**config.mk**
```make
export PLATFORM = ihp-sg13g2
export DESIGN_NAME = fsm_step_sequencer
export DESIGN_NICKNAME = d
export VERILOG_FILES = /design/src/rtl/fsm_seq_pkg.sv /design/src/rtl/seq_prog_mem.sv /design/src/rtl/fsm_step_sequencer.sv
export SDC_FILE = /design/constraint.sdc
export NUM_CORES = 1
export LEC_CHECK = 0
export BUFFER_PORTS_ARGS = -buffer_cell sg13g2_buf_2
export CAP_MARGIN = 40
export CORE_MARGIN = 25
export CORE_UTILIZATION = 55
export CTS_CLUSTER_DIAMETER = 100
export DETAILED_ROUTE_END_ITERATION = 8
export PLACE_DENSITY = 0.81
export SLEW_MARGIN = 10
export SYNTH_ARGS = -nofsm -noshare
export SYNTH_HDL_FRONTEND = slang
export SYNTH_HIERARCHICAL = 1
export SYNTH_SLANG_ARGS = --single-unit
export TNS_END_PERCENT = 10
```
**constraint.sdc**
```tcl
create_clock -name clk -period 2 [get_ports clk]
set_input_delay 0.4 -clock clk [delete_from_list [all_inputs] [get_ports clk]]
set_output_delay 0.4 -clock clk [all_outputs]
set_load 0.05 [all_outputs]
```
**src/rtl/fsm_seq_pkg.sv**
```systemverilog
// Shared sizes, state encoding and program-entry layout for the step sequencer.
package fsm_seq_pkg;

    localparam int unsigned DEPTH  = 8;
    localparam int unsigned IDX_W  = 3;
    localparam int unsigned LEN_W  = 4;
    localparam int unsigned DATA_W = 8;

    typedef enum logic [1:0] {
        IDLE  = 2'd0,
        RUN   = 2'd1,
        FLUSH = 2'd2,
        DONE  = 2'd3
    } state_t;

    // One program entry: the a/b pair driven into the controlled FSM.
    typedef struct packed {
        logic a;
        logic b;
    } step_t;

endpackage

```
**src/rtl/seq_prog_mem.sv**
```systemverilog
// 8x2 program register file: synchronous write, combinational read, cleared on reset.
module seq_prog_mem
    import fsm_seq_pkg::*;
(
    input  logic             clk,
    input  logic             rst,
    input  logic             we,
    input  logic [IDX_W-1:0] waddr,
    input  step_t            wdata,
    input  logic [IDX_W-1:0] raddr,
    output step_t            rdata
);

    step_t mem [DEPTH];

    always_ff @(posedge clk) begin
        if (rst) begin
            for (int unsigned i = 0; i < DEPTH; i++) begin
                mem[IDX_W'(i)] <= '0;
            end
        end else if (we) begin
            mem[waddr] <= wdata;
        end
    end

    assign rdata = mem[raddr];

endmodule

```
**src/rtl/fsm_step_sequencer.sv**
```systemverilog
// Plays a stored a/b program into a controlled FSM, then captures its x/y outputs.
module fsm_step_sequencer
    import fsm_seq_pkg::*;
(
    input  logic              clk,
    input  logic              rst,
    input  logic              wr_en,
    input  logic [IDX_W-1:0]  wr_addr,
    input  logic [1:0]        wr_data,
    input  logic [LEN_W-1:0]  len,
    input  logic              start,
    input  logic              abort,
    output logic              a,
    output logic              b,
    input  logic [DATA_W-1:0] x_in,
    input  logic [DATA_W-1:0] y_in,
    output logic              busy,
    output logic              done,
    output logic [IDX_W-1:0]  step_idx,
    output logic [DATA_W-1:0] x_last,
    output logic [DATA_W-1:0] y_last
);

    state_t             state;
    state_t             state_n;
    logic [IDX_W-1:0]   idx_n;
    logic [LEN_W-1:0]   len_eff;
    logic [LEN_W-1:0]   len_eff_n;
    step_t              ab_q;
    step_t              ab_n;
    step_t              rd_data;
    logic               prog_we_c;
    logic               capture_c;

    assign prog_we_c = wr_en && (state == IDLE);

    seq_prog_mem u_prog_mem (
        .clk   (clk),
        .rst   (rst),
        .we    (prog_we_c),
        .waddr (wr_addr),
        .wdata (step_t'(wr_data)),
        .raddr (idx_n),
        .rdata (rd_data)
    );

    always_ff @(posedge clk) begin
        if (rst) begin
            state <= IDLE;
        end else begin
            state <= state_n;
        end
    end

    always_comb begin
        state_n   = state;
        idx_n     = step_idx;
        len_eff_n = len_eff;
        capture_c = 1'b0;
        case (state)
            IDLE: begin
                if (start && !abort) begin
                    len_eff_n = (len > LEN_W'(DEPTH)) ? LEN_W'(DEPTH) : len;
                    idx_n     = '0;
                    state_n   = (len == '0) ? DONE : RUN;
                end
            end
            RUN: begin
                if (abort) begin
                    state_n = IDLE;
                end else if (step_idx == IDX_W'(len_eff - LEN_W'(1))) begin
                    state_n = FLUSH;
                end else begin
                    idx_n = step_idx + IDX_W'(1);
                end
            end
            FLUSH: begin
                if (abort) begin
                    state_n = IDLE;
                end else begin
                    state_n   = DONE;
                    capture_c = 1'b1;
                end
            end
            DONE:    state_n = IDLE;
            default: state_n = IDLE;
        endcase
    end

    // A write landing in the start cycle must reach the first driven step.
    assign ab_n = (state_n != RUN) ? '0 :
                  (prog_we_c && (wr_addr == idx_n)) ? step_t'(wr_data) : rd_data;

    always_ff @(posedge clk) begin
        if (rst) begin
            step_idx <= '0;
            len_eff  <= '0;
            ab_q     <= '0;
            busy     <= 1'b0;
            done     <= 1'b0;
            x_last   <= '0;
            y_last   <= '0;
        end else begin
            step_idx <= idx_n;
            len_eff  <= len_eff_n;
            ab_q     <= ab_n;
            busy     <= (state_n == RUN) || (state_n == FLUSH);
            done     <= (state_n == DONE);
            if (capture_c) begin
                x_last <= x_in;
                y_last <= y_in;
            end
        end
    end

    assign a = ab_q.a;
    assign b = ab_q.b;

endmodule
```
After elaboration in Yosys (flattened, before gate mapping)
Memories as Yosys holds them, arrays and structs flattened. A register that Yosys moved wholly into a read port is not among the register bits.
Index checks and enable logic that the tools add are counted.

word-level totals
  bits in writable memories = 16
  register bits = 26
  output and inout bits = 23
  input port bits = 30
  memories kept = 1
  word-level logic and storage cells = 49

memories
  name            words  bits a word  rd ports  clocked after Yosys merged registers in  write ports  line                RTL
  u_prog_mem.mem  8      2            1         1                                        8            seq_prog_mem.sv:14  step_t mem [DEPTH];

operators by class
  equal/unequal tests = 8
  reduce and logical (&&, ||, !) cells = 9
  mux-type cells = 21
  add/sub/neg operators = 2
  magnitude comparators = 1

operators with widths
  kind                                                                 count
  3-bit two-way mux                                                    5
  2-bit two-way mux                                                    6
  2-bit == test (second input constant)                                4
  1-bit two-way mux                                                    8
  2-bit case mux with 4 select lines                                   1
  3-bit case mux with 2 select lines                                   1
  2-bit by 1-bit == test with 1-bit output (second input constant)     2
  4-bit greater-than comparator (second input constant)                1
  4-bit zero test                                                      1
  2-bit OR reduction                                                   2
  3-bit by 1-bit adder with 3-bit output (second input constant)       1
  3-bit == test                                                        1
  3-bit by 1-bit subtractor with 3-bit output (second input constant)  1
  1-bit logical AND                                                    2
  2-bit zero test                                                      1
  2-bit by 1-bit != test with 1-bit output (second input constant)     1
  2-bit AND reduction                                                  1
  1-bit zero test                                                      1
  1-bit logical OR                                                     1

Depth between registers and ports, before layout
Gate-level depths: netlist of run 1.

  depth after elaboration = 7
  depth in mapped cells = 11
  mapped depth without buffers = 10

Hierarchy
The synthesis of run 1 kept the hierarchy.

by module, submodules not included
  module              cells each  times used  area each (um^2)  sequential area each (um^2)
  fsm_step_sequencer  178         1           2728.8            1371.7
  seq_prog_mem        71          1           1594.9            783.8

Worst setup path after synthesis of run 1
No wires, ideal clock.

  path type = register to register
  start = reg step_idx[2]
  end = reg ab_q, in the netlist a
  slack = 277 ps
  data arrival time = 1600 ps
  required time = 1877 ps
  path buffers = 0
  period minus slack after synthesis = 1723 ps
  library setup time = 123 ps
  stages on the path, launching flop included = 11
  cell sequence = dfrbpq_1 xor2_1 nand4_1 nand4_1 o21ai_1 nand2_1 mux4_1 mux2_1 inv_1 a21o_1 a21oi_1

on the way
  elaborated cells on any way between the ends = 11
  those cells by class = add/sub: 1; eq/ne: 2; mux: 7; reduce/logical: 1

RTL lines
  item                                line                       RTL
  start, declared                     fsm_step_sequencer.sv:19   output logic [IDX_W-1:0] step_idx,
  start signal, assigned              fsm_step_sequencer.sv:104  step_idx <= idx_n;
  3-bit == test                       fsm_step_sequencer.sv:71   end else if (step_idx == IDX_W'(len_eff - LEN_W'(1))) begin
  3-bit two-way mux                   fsm_step_sequencer.sv:71
  3-bit two-way mux                   fsm_step_sequencer.sv:69   if (abort) begin
  3-bit case mux with 2 select lines  fsm_step_sequencer.sv:60   case (state)
  via idx_n[1]                        fsm_step_sequencer.sv:26   logic [IDX_W-1:0] idx_n;
  end signal, assigned                fsm_step_sequencer.sv:106  ab_q <= ab_n;
  end, declared                       fsm_step_sequencer.sv:29   step_t ab_q;

The timed path passes the listed nets, and every way through them passes these cells.
A chain may end at the register's enable or synchronous reset.

Worst setup path in the final report of run 1
  start = reg step_idx[2]
  end = reg ab_q, in the netlist b

on the way
  elaborated cells on any way between the ends = 11
  those cells by class = add/sub: 1; eq/ne: 2; mux: 7; reduce/logical: 1

RTL lines
  item                                                                     line
  3-bit by 1-bit adder with 3-bit output or 3-bit == test (tied branches)  fsm_step_sequencer.sv:74, fsm_step_sequencer.sv:71
  3-bit two-way mux                                                        fsm_step_sequencer.sv:71
  3-bit two-way mux                                                        fsm_step_sequencer.sv:69
  3-bit case mux with 2 select lines *                                     fsm_step_sequencer.sv:60
  via idx_n[2]                                                             fsm_step_sequencer.sv:26

The timed path passes the listed nets; every way through them passes the cells marked *.

==> impl_metrics.yaml, run 1 <==
global_routing:
  antenna_found_initial: 0
  grt_pass1_vias: 2025
  use_metal3_pct: 8.306
  grt.overflow.total: 0
  grt_use_metal2_pct: 15.96
  grt_max_degree: 9
  grt_use_metal4_pct: 0.1650
  grt_busiest_layer: "Metal2"
  grt_use_total_pct: 5.880
  grt_pass1_wl_mm: 12.75
routing:
  drtPass1Iterations: 6
  dr.first_iter.drc_count: 80
  ant_nets: 0
  via_count: 1929
  wl_mm: 8.156
  avgRoutedWirePerCell_um: 22.59
  drc: 0
  viasPerCell: 5.343
yosys:
  ys_warn_count: 4
  netlist_area_mm2: 0.004324
  syn_area_per_cell_um2: 17.36
  synth.top_cell.area_share_pct: 49.85
  ys_seq_area_share_pct: 49.85
  synthTopCellsByArea: "dfrbpq_1, mux2_1, nand2_1, a21oi_1, nor2b_1"
  ys_ff_latch: 44
  netlist-cell-type-count: 32
  yosysTopAreaCell: "dfrbpq_1"
  synth_cells: 249
placed_design:
  portBuffers: 52
  dpl.hpwl_mm: 6.713
  gp_congestion: 0.5026
  dp_slack_ps: 200.0
final_layout:
  nets: 389
  layout-drive-gt1-share_pct: 18.56
  area_growth_pct: 21.15
  nFillCells: 401
  antennaDiodeCount: 0
floorplanning:
  coreArea_mm2: 0.007637
  die_h_um: 138.7
  die_area_mm2: 0.01923
  start_util_pct: 56.62
  die_x_um: 138.7
  tapCellCount: 0
  io_pins: 53
  rows: 23
worst_hold_path:
  hp-class: "reg -> reg"
  hold_start: "y_last[4]"
  min_to: "y_last[4]"
  hold_depth: 2
timing:
  setup_tns_ps: 0
  max-slew-margin-rel_pct: 87.98
  finalHoldViolations: 0
  drv_fanout: 0
  setup_violations: 0
  tightest_slew_ps: 301.4
  fin_skew_ps: 6.357
  rsz0062_at_grt: "false"
  fmax_mhz: 593.6
  period_share_pct: 84.23
  whs_ps: 298.4
  finalCriticalPeriod_ps: 1685
  worst_slack_ps: 315.4
  drv_slew: 0
critical_path:
  regToRegSetupSlack_ps: 320
  slowest_stage: "mux4_1"
  rr_worst_depth: 10
  crit_required_ps: 2110
  crit_type: "reg -> reg"
  crit_path_frequent_cell: "inv_1"
  cp-end-kind: "register"
  path_cells: "xor2_1 -> and4_1 -> o21ai_1 -> and2_1 -> inv_1 -> mux4_1 -> mux2_1 -> inv_1 -> a21o_1 -> a21oi_1"
  rr_startpoint: "step_idx[2]"
  path_delay_family: "multiplexers"
  slowest_delay_ps: 270
  critPathArrivalTime_ps: 1790
  critPathBufInv: 2
  worstPathMaxFanout: 4
  rr_endpoint: "b"
  crit_path_start_kind: "register"
clock_network:
  insertion_delay_ps: 230
  tritoncts: "done"
  htreeDepth: 3
  ctsHoldBuffers: 0
  cts_num_sinks: 44
  cts_resized: 0
  ctsLongestPathBuffers: 2
  postCtsSetupRepairBufs: 0
  clk_pin_slew_ps: 50
  root_buffer: "buf_4"
  numCtsBuffers: 9
run:
  maxCapViolations: 0
power_and_ir_drop:
  p_per_area_mw_per_mm2: 323.0
  leakage_nw: 168.8
  p_total_mw: 1.692
  vdd_drop_max_mv: 2.821
status:
  status: "finished, final reports clean"
==> cells in the mapped netlist (all sizes together) <==
cell type and n:
o21ai 7, nand3 5, a22oi 1, nor4 2
tiehi 2, mux2 19, mux4 4, nor3 5
and2 6, and4 2, buf 12, xor2 1
nand2b 3, a221oi 2, nor2b 22, nand2 44
nand3b 6, nor2 11, inv 11, dfrbpq 44
a21o 5, xnor2 4, nand4 3, a21oi 28
==> per-stage QoR <==
stage	utilization (%)	std cells	cell area, um^2
2_1_floorplan	-	291	4629
4_1_cts	68.59	361	5238
5_1_grt	68.59	361	5238
3_5_place_dp	66.60	348	5086
6_report	68.59	361	5238
3_3_place_gp	66.60	348	5086
==> metal layers <==
layer,vias to the layer above,wire length [um]
Metal1,1060,-
Metal2,835,4642
Metal3,34,3327
Metal4,0,186
Metal5,-,0
==> flip-flops by register name, summed over array words and instances, names as in the netlist <==
name and flops:
u_prog_mem/mem 16, y_last 8, len_eff 3, step_idx 3, x_last 8, state 2, b 1, done 1
a 1, busy 1
==> worst max path at each step <==
stage,startpoint,end,depth (start not counted)
CTS,step_idx[2],b,10
global route,len_eff[2],b,10
global placement,abort,a,11
floorplan,step_idx[2],a,10
detailed placement,abort,a,11
finish,step_idx[2],b,10
==> cell usage in the layout (no fill, tap or decap), drive strengths merged <==
cell    instances
a21oi          28
o21ai           7
nor3            5
nand4           3
nor4            2
nand3           5
nor2           11
and4            2
a22oi           1
xor2            1
and2            6
nand3b          6
buf            78
inv            15
mux2           19
tiehi          44
nor2b          22
dfrbpq         44
a221oi          2
nand2          44
a21o            5
nand2b          3
xnor2           4
mux4            4
==> cell families after synthesis <==
family	Yosys count	synth area share [%]
compound gates	43	9.861
xor+xnor	5	1.679
buf+inv	23	4.574
flops	44	49.85
mux	23	11.50
other cells	2	0.3357
simple gates	109	22.20
==> worst register-to-register path: stages (launching register included) <==
cell and delay (ps):
dfrbpq_1 220, xor2_1 200, and4_1 220, o21ai_1 110
and2_1 110, inv_1 150, mux4_1 270, mux2_1 120
inv_1 30, a21o_1 70, a21oi_1 60
==> power by group <==
group	switching, mW	internal, mW	total, mW
clock	0.202	0.172	0.374
combinational	0.0634	0.0467	0.110
sequential	0.00525	1.20	1.21
total	0.271	1.42	1.69
==> cell type report <==
class	instances	area (um^2)	area share, %
inverters	11	59.88	1.143
repair buffers	69	595.1	11.36
multi-input cells	180	1956	37.34
clock buffers	9	130.6	2.494
flip-flops and latches	44	2156	41.15
clock inverters	4	21.77	0.4157
tie cells	44	319.3	6.096
No activity file was read; power rests on OpenSTA's default activity.
==> run 2, diff against run 1 <==
Clock period 2 ns to 1.7 ns, I/O delays scaled along.
==> impl_metrics.yaml, run 2 (synthesis results as in run 1) <==
worst_hold_path:
  hold_depth: 3
  hp-class: "in -> reg"
final_layout:
  nFillCells: 370
  layout-drive-gt1-share_pct: 19.09
  final_common_cell: "buf_2"
  fin_area_mm2: 0.005327
  nets: 397
  area_growth_pct: 23.21
  final_cell_mix: "buf_2, tiehi, nand2_1, dfrbpq_1"
  largest_reg_flops: 16
  top_register: "u_prog_mem/mem"
  antennaDiodeCount: 0
  reg_top3: "u_prog_mem/mem (16), x_last (8), y_last (8)"
  final_cells: 372
timing:
  drv_slew: 0
  fin_skew_ps: 5.561
  period_share_pct: 94.14
  fmax_mhz: 624.8
  max-slew-margin-rel_pct: 89.46
  worst_slack_ps: 99.60
  setup_tns_ps: 0
  tightest_slew_ps: 264.3
  setup_violations: 0
  drv_fanout: 0
  finalHoldViolations: 0
  finalCriticalPeriod_ps: 1600
placed_design:
  dp_cells: 353
  gp_congestion: 0.5116
  portBuffers: 52
  dpl.hpwl_mm: 6.848
  placed_cell_area_mm2: 0.005124
  dp_slack_ps: -17.26
critical_path:
  crit_type: "reg -> reg"
  crit_cells: 10
  crit_required_ps: 1810
  crit_path_start_kind: "register"
  rr_worst_depth: 10
  critPathArrivalTime_ps: 1710
  regToRegSetupSlack_ps: 100
  slowest_delay_ps: 220
  slowest_stage: "dfrbpq_2"
  crit_path_frequent_cell: "nand4_1"
  path_cells: "xor2_1 -> nand4_1 -> nand4_1 -> o21ai_1 -> nand2_2 -> mux4_1 -> mux2_1 -> inv_1 -> a21o_1 -> a21oi_1"
  cp-end-kind: "register"
  path_delay_family: "simple AND/OR/NAND/NOR gates"
  critPathBufInv: 1
  worstPathMaxFanout: 4
floorplanning:
  coreArea_mm2: 0.007637
  die_area_mm2: 0.01923
  die_x_um: 138.7
  io_pins: 53
  die_h_um: 138.7
  rows: 23
  tapCellCount: 0
  start_util_pct: 56.62
routing:
  dr.first_iter.drc_count: 114
  via_count: 2032
  avgRoutedWirePerCell_um: 22.99
  wl_mm: 8.553
  drc: 0
  viasPerCell: 5.462
  ant_nets: 0
  drtPass1Iterations: 4
clock_network:
  insertion_delay_ps: 230
  tritoncts: "done"
  cts_num_sinks: 44
  htreeDepth: 3
  ctsLongestPathBuffers: 2
  numCtsBuffers: 9
  root_buffer: "buf_4"
  clk_pin_slew_ps: 50
global_routing:
  antenna_found_initial: 0
  grt.overflow.total: 0
  grt_pass1_wl_mm: 13.28
  grt_max_degree: 9
  grt_use_total_pct: 6.184
  grt_pass1_vias: 2073
power_and_ir_drop:
  netSwitchingFraction_pct: 16.14
  leakage_nw: 167.7
  clkPwrFrac_pct: 23.0
  power_frac_seq_pct: 70.4
  netSwitchingPower_uw: 325.9
  combPwrFrac_pct: 6.6
  p_int_mw: 1.693
  vdd_drop_max_mv: 2.834
  p_total_mw: 2.019
  p_per_area_mw_per_mm2: 378.9
status:
  status: "finished, final reports clean"
run:
  maxCapViolations: 0
[run 2: cell count changes in the layout (fill, tap and decap cells not counted)]
cell      change
nand2_2       +1
buf_2         +1
inv_2         +1
dfrbpq_2      +1
nand2_1       -1
inv_1         -1
buf_1        +10
dfrbpq_1      -1
[run 2: worst paths after layout]
| kind | from | endpoint |
|---|---|---|
| worst max-delay path | step_idx[2] | b |
| worst min-delay path | y_in[6] | y_last[6] |
| worst max register to register | step_idx[2] | b |
| worst min register to register | x_last[5] | x_last[5] |
[run 2: worst reg2reg max path, stage by stage, from the launching register on]
cell	delay (ps)
dfrbpq_2	220
xor2_1	140
nand4_1	100
nand4_1	210
o21ai_1	220
nand2_2	140
mux4_1	150
mux2_1	100
inv_1	30
a21o_1	100
a21oi_1	70
[run 2: what timing repair did]
item                                   4_1_cts  5_1_grt
gates resized for setup                      0        2
setup endpoints to repair                    0        2
endpoints found under the hold margin        0        0
setup buffers                                0        3
hold buffers                                 0        0
[run 2: cell type report]
class                           instances  area [um^2]  share of cell area (%)
Tie cell                               44        319.3                   5.995
Clock inverter                          4        21.77                  0.4087
Sequential cell                        44         2157                   40.50
Multi-Input combinational cell        180         1960                   36.78
Inverter                               11        61.69                   1.158
Clock buffer                           12        152.4                   2.861
Timing Repair Buffer                   77        655.0                   12.30
[run 2: per-stage QoR]
| stage | hold WS, ps | utilization [%] |
|---|---|---|
| after floorplan | 291.3 | - |
| after global placement | 285.2 | 67.09 |
| after detailed placement | 290.2 | 67.09 |
| after CTS | 264.5 | 69.38 |
| after global routing | 256.8 | 69.76 |
| final | 276.2 | 69.76 |
[run 2: power by group through the flow]
stage	sequential, mW	clock [mW]	combinational [mW]
global route	1.42	0.515	0.147
CTS	1.42	0.475	0.130
finish	1.42	0.465	0.133
detailed placement	1.44	0	0.129
global placement	1.44	0	0.126
floorplan	1.44	0	0.0762
[run 2: metal layers]
layer	part of all wire, %	vias to the layer above	track usage [%]	routed length, um
Metal1	-	1081	-	-
Metal5	0	-	0	0
Metal2	56	904	16.74	4788
Metal4	3.3	0	0	283
Metal3	41	47	8.907	3482
==> run 3, diff against run 2 <==
Settings changed: CORE_UTILIZATION 55 to 50, HOLD_SLACK_MARGIN set to 0.05, PLACE_DENSITY 0.81 to 0.78.
Clock period 1.7 ns to 1.35 ns, I/O delays scaled along.
==> impl_metrics.yaml, run 3 (synthesis results as in run 1) <==
timing:
  period_share_pct: 116.2
  worst_slack_ps: -218.3
  rsz0062_at_grt: "true"
  drv_fanout: 0
  tightest_slew_ps: 206.5
  fin_skew_ps: 6.009
  max-slew-margin-rel_pct: 91.76
  fmax_mhz: 637.6
  setup_violations: 2
  drv_slew: 0
  finalHoldViolations: 0
  finalCriticalPeriod_ps: 1568
floorplanning:
  die_x_um: 143.0
  die_h_um: 143.0
  coreArea_mm2: 0.008361
  io_pins: 53
  tapCellCount: 0
  start_util_pct: 51.71
  die_area_mm2: 0.02045
  rows: 24
run:
  maxCapViolations: 0
worst_hold_path:
  hp-class: "in -> reg"
global_routing:
  grt_max_degree: 9
  grt.overflow.total: 0
  grt_pass1_wl_mm: 14.18
  antenna_found_initial: 0
  grt_use_total_pct: 6.382
  grt_pass1_vias: 2208
routing:
  avgRoutedWirePerCell_um: 21.95
  via_count: 2126
  wl_mm: 8.954
  viasPerCell: 5.211
  wl_metal2_mm: 5.199
  drtPass1Iterations: 4
  wl_metal4_um: 214
  ant_nets: 0
  routed-wl-metal3_mm: 3.541
  drc: 0
  dr.first_iter.drc_count: 143
final_layout:
  reg_top3: "u_prog_mem/mem (16), x_last (8), y_last (8)"
  top_register: "u_prog_mem/mem"
  final_cells: 408
  final_cell_mix: "buf_1, buf_2, tiehi"
  antennaDiodeCount: 0
  largest_reg_flops: 16
  final_common_cell: "buf_1"
  area_growth_pct: 29.88
  layout-drive-gt1-share_pct: 19.36
  nets: 433
clock_network:
  numCtsBuffers: 9
  tritoncts: "done"
  cts_num_sinks: 44
  root_buffer: "buf_4"
  ctsLongestPathBuffers: 2
  insertion_delay_ps: 230
  clk_pin_slew_ps: 50
  htreeDepth: 3
power_and_ir_drop:
  p_per_area_mw_per_mm2: 452.8
  vdd_drop_max_mv: 5.208
  leakage_nw: 192.5
  p_total_mw: 2.543
status:
  status: "finished, violations left"
  violations: "setup timing"
placed_design:
  dp_cells: 390
  dpl.hpwl_mm: 7.422
  portBuffers: 52
  gp_congestion: 0.5086
critical_path:
  crit_required_ps: 1450
  crit_path_start_kind: "register"
  worstPathMaxFanout: 4
  critPathArrivalTime_ps: 1670
  crit_type: "reg -> reg"
  cp-end-kind: "register"
run 3: critical path, stage by stage, from the launching register on:
cell      delay (ps)
dfrbpq_2         190
nor2b_2          120
buf_1             80
and2_2           100
nand4_1          180
o21ai_1          190
nand2_2          140
mux4_1           160
mux2_1           100
inv_1             30
a21o_1           100
a21oi_1           60
run 3: area by class of cell:
class / instances / area [um^2]
Clock inverter: 4 / 21.77
Timing Repair Buffer: 113 / 918.1
Clock buffer: 12 / 152.4
Tie cell: 44 / 319.3
Sequential cell: 44 / 2163
Fill cell: 451 / 2745
Multi-Input combinational cell: 180 / 1978
Inverter: 11 / 63.50
run 3: per-layer routing:
layer / part of all wire, % / global-route usage, %
Metal2: 58 / 17.60
Metal5: 0 / 0
Metal4: 2.4 / 0
Metal3: 40 / 8.974
run 3: path summary, 6_finish.rpt:
kind	from	to	slack [ps]	cells after the start
setup / recovery	state[0]	a	-220	11
hold / removal	x_in[4]	x_last[4]	210	3
setup reg to reg	state[0]	a	-220	11
hold reg to reg	y_last[1]	y_last[1]	300	2
run 3: metrics by stage:
| stage | worst slack (ps) | utilization [%] | TNS (ps) | area (um^2) | hold slack (ps) |
|---|---|---|---|---|---|
| 3_5_place_dp | -268.1 | 64.61 | -654.3 | 5401 | 290.7 |
| 3_3_place_gp | -203.8 | 64.61 | -498.4 | 5401 | 284.7 |
| 5_1_grt | -366.0 | 67.17 | -909.3 | 5616 | 186.8 |
| 6_report | -218.3 | 67.17 | -424.3 | 5616 | 205.9 |
| 4_1_cts | -239.2 | 66.71 | -477.4 | 5577 | 194.4 |
| 2_1_floorplan | -216.8 | - | -433.6 | 4643 | 291.3 |
run 3: timing repair:
item                                   4_1_cts  5_1_grt
setup buffers                                0        2
hold buffers                                 0        0
setup endpoints to repair                    3       18
pin swaps                                    2        3
endpoints found under the hold margin        0        0
resized for setup                            1        6
run 3: where the power goes:
group / switching [mW] / internal, mW
logic: 0.105 / 0.0802
registers: 0.00711 / 1.78
clock network: 0.289 / 0.279
